`src/rtl/alu_pkg.sv`:
```
// alu_pkg: opcodes, flag bit positions, controller state encoding and a flag packing helper.
// Latency: n/a (declarations only).
// Backpressure: n/a.
package alu_pkg;

   // Opcode map; 13-15 are illegal (12 is also illegal without ALU_MUL_EN)
   localparam logic [3:0] OP_PASS = 4'd0;
   localparam logic [3:0] OP_ADD  = 4'd1;
   localparam logic [3:0] OP_SUB  = 4'd2;
   localparam logic [3:0] OP_OR   = 4'd3;
   localparam logic [3:0] OP_AND  = 4'd4;
   localparam logic [3:0] OP_XOR  = 4'd5;
   localparam logic [3:0] OP_SL   = 4'd6;
   localparam logic [3:0] OP_SR   = 4'd7;
   localparam logic [3:0] OP_GT   = 4'd8;
   localparam logic [3:0] OP_LT   = 4'd9;
   localparam logic [3:0] OP_EQ   = 4'd10;
   localparam logic [3:0] OP_SRA  = 4'd11;
   localparam logic [3:0] OP_MUL  = 4'd12;

   // Bit positions inside the 5-bit flags vector
   localparam int FLG_Z   = 0;
   localparam int FLG_N   = 1;
   localparam int FLG_C   = 2;
   localparam int FLG_V   = 3;
   localparam int FLG_ERR = 4;

   typedef enum logic {
      ST_IDLE    = 1'b0,
      ST_MUL_RUN = 1'b1
   } state_t;

   function automatic logic [4:0] pack_flags(input logic err, input logic v,
                                             input logic c, input logic n,
                                             input logic z);
      logic [4:0] f;
      f          = '0;
      f[FLG_ERR] = err;
      f[FLG_V]   = v;
      f[FLG_C]   = c;
      f[FLG_N]   = n;
      f[FLG_Z]   = z;
      return f;
   endfunction

endpackage

```
`src/rtl/alu_mul_seq.sv`:
```
// alu_mul_seq: iterative unsigned shift-add multiplier, WIDTH x WIDTH -> 2*WIDTH.
// Latency: WIDTH steps after the start edge; done/product are valid combinationally during the last step.
// Backpressure: none; the owner must not pulse start while a product is in flight.
// Ports: CLK, reset_n (async active-low, aborts any run); start/a/b load a new job;
//        done flags the final step, product is the full product in that cycle.
module alu_mul_seq #(
   parameter int WIDTH = 16,
   parameter int SHW   = $clog2(WIDTH)
) (
   input  logic               CLK,
   input  logic               reset_n,
   input  logic               start,
   input  logic [WIDTH-1:0]   a,
   input  logic [WIDTH-1:0]   b,
   output logic               done,
   output logic [2*WIDTH-1:0] product
);

   logic               busy;
   logic [SHW-1:0]     cnt;
   logic [2*WIDTH-1:0] acc;
   logic [2*WIDTH-1:0] mcand;
   logic [WIDTH-1:0]   mplier;
   logic [2*WIDTH-1:0] step_sum;

   // Partial sum after the current step; on the last step this is the final product,
   // so the owner can capture it on the same edge that retires the job.
   assign step_sum = acc + (mplier[0] ? mcand : '0);
   assign done     = busy && (cnt == SHW'(WIDTH - 1));
   assign product  = step_sum;

   always_ff @(posedge CLK or negedge reset_n) begin
      if (!reset_n) begin
         busy   <= 1'b0;
         cnt    <= '0;
         acc    <= '0;
         mcand  <= '0;
         mplier <= '0;
      end else if (start) begin
         busy   <= 1'b1;
         cnt    <= '0;
         acc    <= '0;
         mcand  <= {{WIDTH{1'b0}}, a};
         mplier <= b;
      end else if (busy) begin
         acc    <= step_sum;
         mcand  <= mcand << 1;
         mplier <= mplier >> 1;
         cnt    <= cnt + 1'b1;
         if (done) begin
            busy <= 1'b0;
         end
      end
   end

endmodule

```
`src/rtl/alu_pipe.sv`:
```
// alu_pipe: handshaked ALU (add/sub, bitwise, shifts, compares, optional MUL) with Z/N/C/V/ERR flags.
// Latency: 1 cycle for single-cycle ops; WIDTH cycles for MUL when built with ALU_MUL_EN.
// Backpressure: in_ready drops while an unconsumed result is held or a MUL runs; out/flags hold until out_ready.
// Ports: CLK, reset_n (async active-low); in_valid/in_ready/op/in_a/in_b request side;
//        out_valid/out_ready/out/flags result side, flags = {ERR,V,C,N,Z}.
// Build option: define ALU_MUL_EN to include the iterative multiplier (op 12); otherwise op 12 is illegal.
module alu_pipe
   import alu_pkg::*;
#(
   parameter int WIDTH = 16,
   parameter int SHW   = $clog2(WIDTH)
) (
   input  logic             CLK,
   input  logic             reset_n,
   input  logic             in_valid,
   output logic             in_ready,
   input  logic [3:0]       op,
   input  logic [WIDTH-1:0] in_a,
   input  logic [WIDTH-1:0] in_b,
   output logic             out_valid,
   input  logic             out_ready,
   output logic [WIDTH-1:0] out,
   output logic [4:0]       flags
);

   localparam int MSB = WIDTH - 1;

   logic             accept;
   logic [WIDTH:0]   add_w;
   logic [WIDTH:0]   sub_w;
   logic             shift_big;
   logic [SHW-1:0]   sh_amt;
   logic [WIDTH-1:0] res;
   logic             res_c;
   logic             res_v;
   logic             res_err;
   logic [4:0]       res_flags;

   assign accept = in_valid && in_ready;
   assign add_w  = {1'b0, in_a} + {1'b0, in_b};
   // Top bit of the widened difference is the borrow, i.e. a < b unsigned
   assign sub_w  = {1'b0, in_a} - {1'b0, in_b};

   // Shift amount is the whole of in_b: any bit at or above SHW means amount >= WIDTH
   assign shift_big = |in_b[WIDTH-1:SHW];
   assign sh_amt    = in_b[SHW-1:0];

   always_comb begin
      res     = '0;
      res_c   = 1'b0;
      res_v   = 1'b0;
      res_err = 1'b0;
      case (op)
         OP_PASS: res = in_a;
         OP_ADD: begin
            res   = add_w[WIDTH-1:0];
            res_c = add_w[WIDTH];
            res_v = (in_a[MSB] == in_b[MSB]) && (add_w[MSB] != in_a[MSB]);
         end
         OP_SUB: begin
            res   = sub_w[WIDTH-1:0];
            res_c = sub_w[WIDTH];
            res_v = (in_a[MSB] != in_b[MSB]) && (sub_w[MSB] != in_a[MSB]);
         end
         OP_OR:  res = in_a | in_b;
         OP_AND: res = in_a & in_b;
         OP_XOR: res = in_a ^ in_b;
         OP_SL:  res = shift_big ? '0 : (in_a << sh_amt);
         OP_SR:  res = shift_big ? '0 : (in_a >> sh_amt);
         OP_SRA: res = shift_big ? {WIDTH{in_a[MSB]}} : $unsigned($signed(in_a) >>> sh_amt);
         OP_GT:  res = {{(WIDTH-1){1'b0}}, (in_a > in_b)};
         OP_LT:  res = {{(WIDTH-1){1'b0}}, (in_a < in_b)};
         OP_EQ:  res = {{(WIDTH-1){1'b0}}, (in_a == in_b)};
         // Illegal ops (and MUL, which never retires through this path) give 0 with ERR
         default: res_err = 1'b1;
      endcase
      res_flags = pack_flags(res_err, res_v, res_c, res[MSB], (res == '0));
   end

`ifdef ALU_MUL_EN
   state_t             state;
   logic               mul_start;
   logic               mul_done;
   logic [2*WIDTH-1:0] mul_prod;
   logic [WIDTH-1:0]   mul_lo;
   logic [4:0]         mul_flags;

   assign mul_start = accept && (op == OP_MUL);
   assign mul_lo    = mul_prod[WIDTH-1:0];
   assign mul_flags = pack_flags(1'b0, 1'b0, |mul_prod[2*WIDTH-1:WIDTH], mul_lo[MSB],
                                 (mul_lo == '0));
   assign in_ready  = reset_n && (state == ST_IDLE) && (!out_valid || out_ready);

   alu_mul_seq #(
      .WIDTH (WIDTH),
      .SHW   (SHW)
   ) u_mul (
      .CLK     (CLK),
      .reset_n (reset_n),
      .start   (mul_start),
      .a       (in_a),
      .b       (in_b),
      .done    (mul_done),
      .product (mul_prod)
   );

   always_ff @(posedge CLK or negedge reset_n) begin
      if (!reset_n) begin
         state     <= ST_IDLE;
         out       <= '0;
         flags     <= '0;
         out_valid <= 1'b0;
      end else begin
         case (state)
            ST_IDLE: begin
               if (mul_start) begin
                  // Accept implies any held result is being consumed this edge
                  state     <= ST_MUL_RUN;
                  out_valid <= 1'b0;
               end else if (accept) begin
                  out       <= res;
                  flags     <= res_flags;
                  out_valid <= 1'b1;
               end else if (out_ready) begin
                  out_valid <= 1'b0;
               end
            end
            ST_MUL_RUN: begin
               if (mul_done) begin
                  out       <= mul_lo;
                  flags     <= mul_flags;
                  out_valid <= 1'b1;
                  state     <= ST_IDLE;
               end
            end
            default: state <= ST_IDLE;
         endcase
      end
   end
`else
   // Single implicit IDLE state: no multiplier, op 12 falls into the illegal path
   assign in_ready = reset_n && (!out_valid || out_ready);

   always_ff @(posedge CLK or negedge reset_n) begin
      if (!reset_n) begin
         out       <= '0;
         flags     <= '0;
         out_valid <= 1'b0;
      end else if (accept) begin
         out       <= res;
         flags     <= res_flags;
         out_valid <= 1'b1;
      end else if (out_ready) begin
         out_valid <= 1'b0;
      end
   end
`endif

endmodule

```
`config.mk`:
```
export PLATFORM = ihp-sg13g2
export DESIGN_NAME = alu_pipe
export DESIGN_NICKNAME = d
export VERILOG_FILES = /design/src/rtl/alu_pkg.sv /design/src/rtl/alu_mul_seq.sv /design/src/rtl/alu_pipe.sv
export SDC_FILE = /design/constraint.sdc
export NUM_CORES = 1
export LEC_CHECK = 0
export ABC_CLOCK_PERIOD_IN_PS = 2600
export BUFFER_PORTS_ARGS = -buffer_cell sg13g2_buf_2
export CORE_MARGIN = 17
export CORE_UTILIZATION = 57
export DETAILED_ROUTE_END_ITERATION = 12
export PLACE_DENSITY = 0.76
export SETUP_SLACK_MARGIN = 0.5
export SKIP_LAST_GASP = 1
export SLEW_MARGIN = 25
export SYNTH_ARGS = -nofsm -noshare
export SYNTH_HDL_FRONTEND = slang
export SYNTH_SLANG_ARGS = --single-unit
export TNS_END_PERCENT = 10
```
`constraint.sdc`:
```
create_clock -name CLK -period 2.6 [get_ports CLK]
set_input_delay 0.52 -clock CLK [delete_from_list [all_inputs] [get_ports CLK]]
set_output_delay 0.52 -clock CLK [all_outputs]
set_load 0.1 [all_outputs]
```
# Word-level counts from Yosys, hierarchy flattened
# Cells that the tools add are included.
[totals]
regBits = 22
latchBits = 0
mem_bits_rw = 0
rom_bits = 0
input_bits = 40
out_inout_bits = 23
wordCells = 49
memories = 0
[op_classes]
addsub = 2
multipliers = 0
n_div = 0
magnitude_cmp = 2
n_eq_ne = 16
shifts = 3
mux = 9
bitwise_logic = 3
reduce_logical = 11
[ops]
columns = ["operator", "count"]
rows = [
  ["$pmux 16 s12", 1],
  ["$mux 16", 3],
  ["$reduce_or 12->1", 2],
  ["$add 16x16->17", 1],
  ["$sub 16x16->17", 1],
  ["$and 16x16->16", 1],
  ["$eq 16x16->1", 1],
  ["$eq 4x3->1 const B", 4],
  ["$eq 4x4->1 const B", 4],
  ["$gt 16x16->1", 1],
  ["$logic_not 16->1", 1],
  ["$lt 16x16->1", 1],
  ["$or 16x16->16", 1],
  ["$shl 16x4->16", 1],
  ["$shr 16x4->16", 1],
  ["$sshr 16x4->16", 1],
  ["$xor 16x16->16", 1],
  ["$eq 4x2->1 const B", 2],
  ["$eq 4x1->1 const B", 1],
  ["$logic_and 1x1->1", 4],
  ["$logic_not 4->1", 1],
  ["$pmux 1 s2", 2],
  ["$mux 1", 3],
  ["$ne 1x1->1", 3],
  ["other kinds (4)", 4],
]

# Longest topological paths before layout
# Gate-level depths: netlist (run 1).
[logic_depth]
word_depth = 5
ltp_mapped = 15

# Worst setup path before layout (run 1)
# No wires, ideal clock.
[synth_path]
path_type = "input port to flip-flop"
from = "input in_b[0]"
to = "register flags[0]"
setup_ns = 0.129
t_arrival_ns = 2.148
path_slack_ns = 0.322
stages = 14
n_path_buf = 3
path_cell_list = "buf_8 buf_16 buf_4 mux2_1 mux2_1 mux2_1 o21ai_1 a221oi_1 nor4_1 nand4_1 mux2_1 a22oi_1 nand4_1 o21ai_1"
[synth_via]
elab_chain_len = 4
word_cells_on_any_way = 16
[synth_lines]
columns = ["item", "line", "source"]
rows = [
  ["from (decl)", "alu_pipe.sv:19", "input logic [WIDTH-1:0] in_b,"],
  ["parallel branches: the longest is 2 deep, another holds $sub 16x16->17", "--", ""],
  ["$pmux 16 s12 (*)", "alu_pipe.sv:53", "case (op)"],
  ["$logic_not 16->1 (*)", "alu_pipe.sv:77", "res_flags = pack_flags(res_err, res_v, res_c, res[MSB], (res == '0));"],
  ["to (signal assigned)", "alu_pipe.sv:151", "flags <= res_flags;"],
  ["to (decl)", "alu_pipe.sv:23", "output logic [4:0] flags"],
]
# Mark *: on every way between the ends.
# A chain may end at the register's enable or synchronous reset.

# Worst setup path in the final report (run 1)
# Ends and elaborated chain as after synthesis.

==> results of run 1 <==
power by group:
| group | switching (uW) | total (uW) | internal [uW] |
|---|---|---|---|
| registers | 16.3 | 517 | 501 |
| logic | 601 | 928 | 327 |
| clock network | 73.8 | 148 | 74.3 |
timing repair:
item,in CTS,in global routing
pin swaps,36,4
endpoints found under the setup margin,8,11
setup buffers,33,2
resized for setup,33,2
layout make-up:
cell class / instances / area share
inverters: 27 / 0.0134
multi-input cells: 719 / 0.693
clock buffers: 5 / 0.00648
flip-flops and latches: 21 / 0.0918
clock inverters: 3 / 0.00146
repair buffers: 247 / 0.193
logic make-up after synthesis:
family,count (synthesis),share of synthesized area
muxes,62,0.139
xor gates and xnor gates,27,0.0404
and+or+nand+nor,422,0.394
AOI/OAI and AO/OA,208,0.217
buffers and inverters,127,0.104
DFF,21,0.106
layout by cell type, fill, tap and decap left out, types with 9 or more instances in the layout:
cell type,count
and4_1,9
buf_4,10
inv_1,28
buf_8,10
nand2b_1,36
or2_1,12
mux4_1,11
xor2_1,10
dfrbpq_1,21
nor4_2,9
nand3_1,52
nor2b_1,19
nand4_1,19
buf_1,156
xnor2_1,17
a22oi_1,22
nor3_1,25
a21oi_1,60
nor2_1,66
and2_1,29
a221oi_1,26
buf_2,75
nand3b_1,11
o21ai_1,88
nand2_1,95
nor4_1,14
mux2_1,50
metal layers:
metal   part of all wire  vias to the layer above
Metal4              0.13                       27
Metal5            0.0069                        -
Metal1                 -                     3414
Metal2              0.44                     3370
Metal3              0.41                      580
critical path: stages:
cell,delay (ps)
buf_16,50
buf_8,70
nand2b_2,60
a221oi_1,240
or4_1,140
nand4_1,180
a221oi_1,250
xnor2_1,110
a221oi_1,220
and2_1,140
and4_1,150
nand4_1,100
o21ai_1,100
worst paths after layout:
path,startpoint,end,slack [ps],depth (start not counted)
hold reg to reg,out[10],out[10],290,2
setup reg to reg,out_valid,flags[0],960,11
max in group asynchronous,reset_n,flags[2],1600,3
min in group asynchronous,reset_n,out[11],710,2
hold / removal,out[10],out[10],290,2
setup / recovery,in_b[0],flags[0],320,13
per-stage QoR:
step / instances / power, uW / util / setup slack (ps) / instance area [sq um]
floorplan: 867 / 1170 / - / 391 / 9820
global placement: 979 / 1380 / 0.657 / 62.1 / 10700
detailed placement: 979 / 1400 / 0.657 / -6.83 / 10700
CTS: 1020 / 1570 / 0.689 / 397 / 11200
global route: 1022 / 1670 / 0.691 / 227 / 11200
finish: 1022 / 1590 / 0.691 / 317 / 11200
flip-flops by register name, summed over array words and instances (netlist names):
| signal | count |
|---|---|
| out_valid | 1 |
| out | 15 |
| flags | 5 |
==> run summary, run 1 <==
Area leader, netlist = dfrbpq_1
CTS tree = done
Post-route ant nets = 0
Final GP Congestion = 0.580
Clk root buf = buf_4
Maximum clock frequency = 0.438 GHz
CP arrival = 2340 ps
IO buf count = 62
Metal3 Usage GRT = 0.205
Post-detailed-route wirelength per cell = 28.1 um
Clock sinks = 21
TritonRoute pass-1 iters = 5
N_taps = 0
Synth area leaders = dfrbpq_1 11%, mux2_1 9.5%, o21ai_1 8.2%
Grt peak-use layer = Metal2
Max Cap Viol = 0
Final setup fails = 0
Metal4 Use GR = 0.0201
Num rows = 33
Power Dens Cells = 142 nW/um^2
TritonCTS Buffers = 5
Largest net degree at the start of global routing = 9
Core region area = 16200 sq um
Post-route clock period utilization = 0.878
Remaining Overflow, GRT = 0
CP Capture Type = register
Layout Skew = 4.53 ps
#FFs+latches synth = 21
Vias per std cell = 7.23
Htree depth = 2
RSZ-0062 raised after global routing = yes
Leak Pwr = 0.369 uW
I/O Pins = 63
Max-fanout violation count = 0
Final WL = 28700 um
FF+latch area = 1030 sq um
Outcome = finished clean
Slew Limit Fails = 0
WL Metal3 = 11900 um
First-pass GRT wire length = 44700 um
Top-area cell type share of the netlist area = 0.106
Fin Setup TNS = 0 ps
Crit path kind = in2reg
Sequential cell area fraction in the yosys report = 0.106
DRC Markers = 0
CP Max Fanout = 6
Multi-input gate area = 7770 sq um
Max Root-Sink Buffers = 2
Area delta synth->final = 15.6%
1st-iter DRT viols = 792
Most common cell in the netlist = nand2_1
Fraction of layout cells with a size suffix above 1 = 0.120
Initial Util = 0.597
Ys Warns = 1
Min Hold Slack = 287 ps
Syn Nets = 907
Max-slew headroom = 0.840
Vias = 7391
Worst min-delay path class = reg2reg
Number of unique standard cell types used by synthesis = 38
Hold_buf cts = 0
Worst vdd ir = 28.0 mV
Top cells by count, synth = 95 x nand2_1, 88 x o21ai_1, 68 x nor2_1
DIE HEIGHT = 164 um
Main synth FF type = dfrbpq_1
Netlist area before placement = 9690 sq um
Fillers = 873
Post-DP HPWL = 23400 um
WL Metal4 = 3820 um
Metal2 Use GR = 0.354
CP Data Required Time = 2650 ps
# diodes = 0
Slew @ Worst Pin = 400 ps
Period minus WS final = 2280 ps
All-layer global routing usage = 0.140
Initial antenna violation count = 0
Skew-Pair Late Insertion Delay = 190 ps
Final Hold Violating Endpoints = 0
Worst setup SP type = input port
Avg Inst Size Synth = 11.2 sq um
Worst-path clk slew = 40 ps
Wl on Metal2 = 12800 um
Die area = 27000 sq um
Syn Inst Count = 867
DIE WIDTH = 164 um
# nets final = 1061
Vias in the first global route = 6883
Power figures use the tool's default switching activity.
==> inputs of run 2 (changes only) <==
--- a/config.mk
+++ b/config.mk
@@ -5,12 +5,14 @@
 export SDC_FILE = /design/constraint.sdc
 export NUM_CORES = 1
 export LEC_CHECK = 0
+export ABC_AREA = 1
 export ABC_CLOCK_PERIOD_IN_PS = 2600
 export BUFFER_PORTS_ARGS = -buffer_cell sg13g2_buf_2
 export CORE_MARGIN = 17
 export CORE_UTILIZATION = 57
 export DETAILED_ROUTE_END_ITERATION = 12
-export PLACE_DENSITY = 0.76
+export GPL_TIMING_DRIVEN = 1
+export PLACE_DENSITY = 0.78
 export SETUP_SLACK_MARGIN = 0.5
 export SKIP_LAST_GASP = 1
 export SLEW_MARGIN = 25
==> run summary, run 2 <==
Max Root-Sink Buffers = 2 (unchanged)
Number of unique standard cell types used by synthesis = 32 (-16%)
Leak Pwr = 0.285 uW (-23%)
Post-DP HPWL = 19100 um (-18%)
End-of-flow core utilization = 0.705 (+0.0144)
Wl on Metal2 = 10300 um (-19%)
Crit path kind = in2reg
Maximum clock frequency = 0.388 GHz (-12%)
WL Metal3 = 9160 um (-23%)
Power Dens Cells = 148 nW/um^2 (+4.2%)
Remaining Overflow, GRT = 0 (unchanged)
Skew-Pair Late Insertion Delay = 190 ps (about the same)
Final Hold Violating Endpoints = 0 (unchanged)
Post-route ant nets = 0 (unchanged)
WL Metal4 = 3170 um (-17%)
# nets final = 1017 (-4.1%)
Top-area cell type share of the netlist area = 0.152 (+0.0455)
Die area = 22600 sq um (-16%)
Fraction of layout cells with a size suffix above 1 = 0.153 (+0.0330)
Post-route clock period utilization = 0.992 (+0.114)
Syn Nets = 838 (-7.6%)
Reg-to-reg slack, setup = 370 ps (-590 ps)
CP Data Required Time = 2670 ps (+20 ps)
Slew Limit Fails = 0 (unchanged)
Worst setup SP type = input port
Clk root buf = buf_4
Fin Setup TNS = 0 ps (unchanged)
Max-fanout violation count = 0 (unchanged)
Vias in the first global route = 5722 (-17%)
Largest net degree at the start of global routing = 9 (unchanged)
Clock sinks = 21 (unchanged)
Uppermost layer routed = Metal5
Worst vdd ir = 3.28 mV (-88%)
Final GP Congestion = 0.624 (+7.7%)
DRC Markers = 0 (unchanged)
Slew @ Worst Pin = 312 ps (-88.2 ps)
Commonest non-fill, non-tap cell in the layout = nand2_1
Top cells by count, synth = 161 x nand2_1, 101 x inv_1, 94 x nor2_1
Worst min-delay path class = reg2reg
Final WL = 22700 um (-21%)
Period minus WS final = 2580 ps (+297 ps)
Most frequent cells in the layout = 155 x nand2_1, 127 x buf_1, 103 x inv_1
RSZ-0062 raised after global routing = yes
Synth area leaders = nand2_1 15%, dfrbpq_1 13%, a21oi_1 9.1%
Num rows = 30 (-9.1%)
DIE WIDTH = 150 um (-8.6%)
IO buf count = 62 (unchanged)
Main synth FF type = dfrbpq_1
Sequential cell area fraction in the yosys report = 0.134 (+0.0273)
Vias = 6309 (-15%)
PnR worst setup slack = 20.1 ps (-297 ps)
Regs by FF count = out x15, flags x5, out_valid x1
Dpl cells = 945 (-3.5%)
Max Cap Viol = 0 (unchanged)
Initial Util = 0.587 (-0.00981)
First-pass GRT wire length = 35100 um (-21%)
CP arrival = 2650 ps (+310 ps)
Most common cell in the netlist = nand2_1
Avg Inst Size Synth = 9.66 sq um (-14%)
# diodes = 0 (unchanged)
Vias per std cell = 6.45 (-11%)
CP Max Fanout = 8 (+2)
TritonCTS Buffers = 5 (unchanged)
Largest register FFs = 15 (unchanged)
Core region area = 13100 sq um (-19%)
Htree depth = 2 (unchanged)
CP Capture Type = register
Ys Warns = 1 (unchanged)
Outcome = finished clean
Syn Inst Count = 798 (-8.0%)
1st-iter DRT viols = 735 (-7.2%)
Final Non-Filler Cells = 978 (-4.3%)
Layout Skew = 1.48 ps (-3.05 ps)
Max-slew headroom = 0.876 (+0.0352)
Netlist area before placement = 7710 sq um (-20%)
CTS tree = done
TritonRoute pass-1 iters = 5 (unchanged)
Top reg by flops = out
N_taps = 0 (unchanged)
#FFs+latches synth = 21 (unchanged)
Fillers = 729 (-16%)
Final setup fails = 0 (unchanged)
DIE HEIGHT = 150 um (-8.6%)
Initial antenna violation count = 0 (unchanged)
Worst-path clk slew = 40 ps (about the same)
Post-detailed-route wirelength per cell = 23.2 um (-17%)
Area delta synth->final = 20.0%
Area leader, netlist = nand2_1
I/O Pins = 63 (unchanged)
Setup WS pre-CTS = -169 ps (-162 ps)
All-layer global routing usage = 0.133 (-0.00724)
Min Hold Slack = 293 ps (+6.46 ps)
## run 2: kinds of logic (layout without fill, tap and decap cells)
logic type                count (synthesis)  after routing  share of synthesized area
muxes                                     8              8                     0.0188
buffers and inverters                   142            322                      0.133
AOI/OAI and AO/OA                       181            181                      0.227
xor gates and xnor gates                  4              4                    0.00754
and+or+nand+nor                         442            442                      0.480
DFF                                      21             21                      0.134
## run 2: critical path, cell delays in order
cell,delay (ps)
buf_16,60
buf_16,70
nand2_2,50
o21ai_1,160
nand2_2,110
nand2_2,50
nand2_2,50
nand2_2,40
nand3_1,90
nand3_1,80
nand3_1,140
buf_1,110
nand3_1,60
nand3_1,110
buf_1,100
nand2_1,40
o21ai_1,70
nand2b_1,110
nor2_1,70
nand3_1,90
nor2_1,90
nand2_1,80
nor2_2,80
nand2_2,70
nor2b_2,70
nand2_2,60
nand2_2,30
## run 2: cell type report
class                   count  area [sq um]  area share
inverters                 103           570      0.0616
repair buffers            211          1830       0.197
clock inverters             3          16.3     0.00177
flip-flops and latches     21          1030       0.111
clock buffers               5          72.6     0.00785
multi-input cells         635          5740       0.620
## run 2: power breakdown
part,total [uW],internal [uW],switching (uW)
clock network,144,74.2,69.3
registers,518,501,17.2
logic,710,214,495
total,1370,789,582
## run 2: final timing paths
kind,endpoint,cells after the start,start
min in group asynchronous,out[10],1,reset_n
min,flags[2],2,flags[2]
min reg2reg,flags[2],2,flags[2]
max,flags[0],27,in_b[0]
max in group asynchronous,flags[0],2,reset_n
max reg2reg,flags[0],22,out_valid
## run 2: timing repair
action	4_1_cts	5_1_grt
endpoints found under the setup margin	10	11
resized for setup	13	11
hold buffers	0	0
setup buffers	15	10
endpoints found under the hold margin	0	0
pin swaps	13	8
## run 2: through the flow
step	instance area, sq um	total power [uW]
after floorplan	7710	1010
after global placement	8830	1180
after detailed placement	8830	1190
after CTS	9090	1350
after global routing	9250	1440
final	9250	1370
## run 2: metal layers
metal	GRT usage	vias to the layer above
Metal5	0	-
Metal4	0.0162	7
Metal3	0.188	513
Metal2	0.349	2786
Metal1	-	3003
==> inputs of run 3 (changes only) <==
--- a/config.mk
+++ b/config.mk
@@ -5,14 +5,14 @@
 export SDC_FILE = /design/constraint.sdc
 export NUM_CORES = 1
 export LEC_CHECK = 0
-export ABC_AREA = 1
+export ABC_AREA = 0
 export ABC_CLOCK_PERIOD_IN_PS = 2600
 export BUFFER_PORTS_ARGS = -buffer_cell sg13g2_buf_2
 export CORE_MARGIN = 17
 export CORE_UTILIZATION = 57
 export DETAILED_ROUTE_END_ITERATION = 12
 export GPL_TIMING_DRIVEN = 1
-export PLACE_DENSITY = 0.78
+export PLACE_DENSITY = 0.76
 export SETUP_SLACK_MARGIN = 0.5
 export SKIP_LAST_GASP = 1
 export SLEW_MARGIN = 25
==> constraint.sdc (replaced) <==
create_clock -name CLK -period 2.6 [get_ports CLK]
set_input_delay 0.39 -clock CLK [delete_from_list [all_inputs] [get_ports CLK]]
set_output_delay 0.39 -clock CLK [all_outputs]
set_load 0.1 [all_outputs]
==> run summary, run 3 (synthesis results as in run 1) <==
Die area = 27000 sq um (+20%)
Slew @ Worst Pin = 507 ps (+196 ps)
Dpl cells = 946 (+0.11%)
Hold path start = flags[0]
Htree depth = 2 (unchanged)
CP Data Required Time = 2670 ps (about the same)
Clk root buf = buf_4
WL Metal4 = 3400 um (+7.3%)
All-layer global routing usage = 0.143 (+0.00958)
CP Capture Type = register
Outcome = finished clean
Max Cap Viol = 0 (unchanged)
Final WL = 28800 um (+27%)
End-of-flow core utilization = 0.680 (-0.0247)
Initial antenna violation count = 0 (unchanged)
Max-slew headroom = 0.798 (-0.0780)
N_taps = 0 (unchanged)
# nets final = 1039 (+2.2%)
Hold_buf cts = 0 (unchanged)
Wl on Metal2 = 12800 um (+24%)
1st-iter DRT viols = 757 (+3.0%)
Top reg by flops = out
Worst min-delay path class = reg2reg
Slew Limit Fails = 0 (unchanged)
Regs by FF count = out x15, flags x5, out_valid x1
Largest register FFs = 15 (unchanged)
R2R depth = 11 (-50%)
Post-route ant nets = 0 (unchanged)
CP arrival = 2340 ps (-310 ps)
DRC Markers = 0 (unchanged)
Largest net degree at the start of global routing = 9 (unchanged)
Post-DP HPWL = 23000 um (+20%)
Reg power frac = 0.323 (-0.055)
Skew-Pair Late Insertion Delay = 190 ps (about the same)
Final GP Congestion = 0.600 (-3.9%)
Leak Pwr = 0.374 uW (+31%)
IO buf count = 62 (unchanged)
Final setup fails = 0 (unchanged)
RSZ-0062 raised after global routing = yes
Vias in the first global route = 6910 (+21%)
Remaining Overflow, GRT = 0 (unchanged)
Fraction of layout cells with a size suffix above 1 = 0.123 (-0.0304)
Post-detailed-route wirelength per cell = 28.8 um (+24%)
Post-route clock period utilization = 0.874 (-0.118)
Vias = 7420 (+18%)
# diodes = 0 (unchanged)
Clock share of power = 0.096 (-0.009)
TritonRoute pass-1 iters = 5 (unchanged)
Layout Skew = 3.37 ps (+1.88 ps)
Period minus WS final = 2270 ps (-307 ps)
Sw frac = 0.438 (+0.0131)
P_int = 897 uW (+14%)
DIE WIDTH = 164 um (+9.4%)
Power Dens Cells = 145 nW/um^2 (-2.5%)
Capturing point of the worst reg2reg path = flags[0]
Net Sw Power = 698 uW (+20%)
Area delta synth->final = 13.9%
Worst vdd ir = 8.76 mV (+170%)
Core region area = 16200 sq um (+24%)
Reg-to-reg slack, setup = 920 ps (+550 ps)
DIE HEIGHT = 164 um (+9.4%)
I/O Pins = 63 (unchanged)
Reg-to-reg critical path startpoint = out_valid
Combinational fraction of design power = 0.581 (+0.063)
Max Root-Sink Buffers = 2 (unchanged)
Worst setup SP type = input port
Worst setup path start = in_a[0]
Initial Util = 0.597 (+0.00981)
Final Hold Violating Endpoints = 0 (unchanged)
CTS tree = done
Commonest non-fill, non-tap cell in the layout = buf_1
TritonCTS Buffers = 5 (unchanged)
Vias per std cell = 7.42 (+15%)
Worst-path clk slew = 50 ps (about the same)
CP Max Fanout = 3 (-5)
Max-fanout violation count = 0 (unchanged)
First-pass GRT wire length = 45300 um (+29%)
Maximum clock frequency = 0.440 GHz (+14%)
Most frequent cells in the layout = 140 x buf_1, 94 x nand2_1, 88 x o21ai_1
Num rows = 33 (+10%)
Crit path kind = in2reg
Worst setup path end = out[6]
Final Non-Filler Cells = 1000 (+2.2%)
WL Metal3 = 12300 um (+34%)
Clock sinks = 21 (unchanged)
## run 3: worst max-delay path, cell delays in order
cell and delay, ps:
buf_16 60, buf_8 70, nand2b_2 120, a221oi_1 190
buf_2 140, or4_1 80, nand4_1 170, a221oi_1 230
xnor2_1 130, a221oi_1 250, buf_1 120, buf_1 70
buf_1 70, buf_1 70, buf_1 70, buf_1 70
o21ai_1 60
## run 3: repair_timing
item	4_1_cts	5_1_grt
pin swaps	34	12
setup buffers	41	5
endpoints found under the setup margin	6	12
gates resized for setup	42	5
## run 3: how the worst min path moves through the flow
stage                to  depth (start not counted)
6_report       flags[0]                          2
5_1_grt        flags[0]                          2
4_1_cts        flags[0]                          2
3_5_place_dp   flags[0]                          2
3_3_place_gp    out[12]                          2
2_1_floorplan  flags[0]                          0
## run 3: metal layers
layer	track usage	vias up	part of all wire
Metal4	0.0115	46	0.12
Metal5	0.00226	-	0.013
Metal3	0.217	666	0.43
Metal2	0.357	3333	0.44
Metal1	-	3375	-
## run 3: through the flow
step | area [sq um] | power [uW] | setup WS [ps] | hold slack [ps] | setup TNS [ps]
2_1_floorplan | 9750 | 1170 | 501 | 487 | 0
3_3_place_gp | 10300 | 1350 | 79.1 | 274 | 0
3_5_place_dp | 10300 | 1370 | -22.0 | 279 | -22.0
4_1_cts | 11000 | 1570 | 446 | 292 | 0
5_1_grt | 11000 | 1670 | 236 | 303 | 0
6_report | 11000 | 1600 | 327 | 287 | 0
## run 3: power groups by stage
| stage | clock network [uW] | registers [uW] | logic (uW) |
|---|---|---|---|
| after global routing | 169 | 518 | 985 |
| after global placement | 0 | 520 | 832 |
| after detailed placement | 0 | 522 | 850 |
| after CTS | 154 | 516 | 898 |
| after floorplan | 0 | 693 | 473 |
| final | 153 | 515 | 927 |
## run 3: cell type report
type	count	area (sq um)
timing repair buffer	225	1960
clock buffer	5	72.6
fill	910	5190
inverter	27	152
clock inverter	3	16.3
multi-input combinational	719	7810
sequential	21	1030
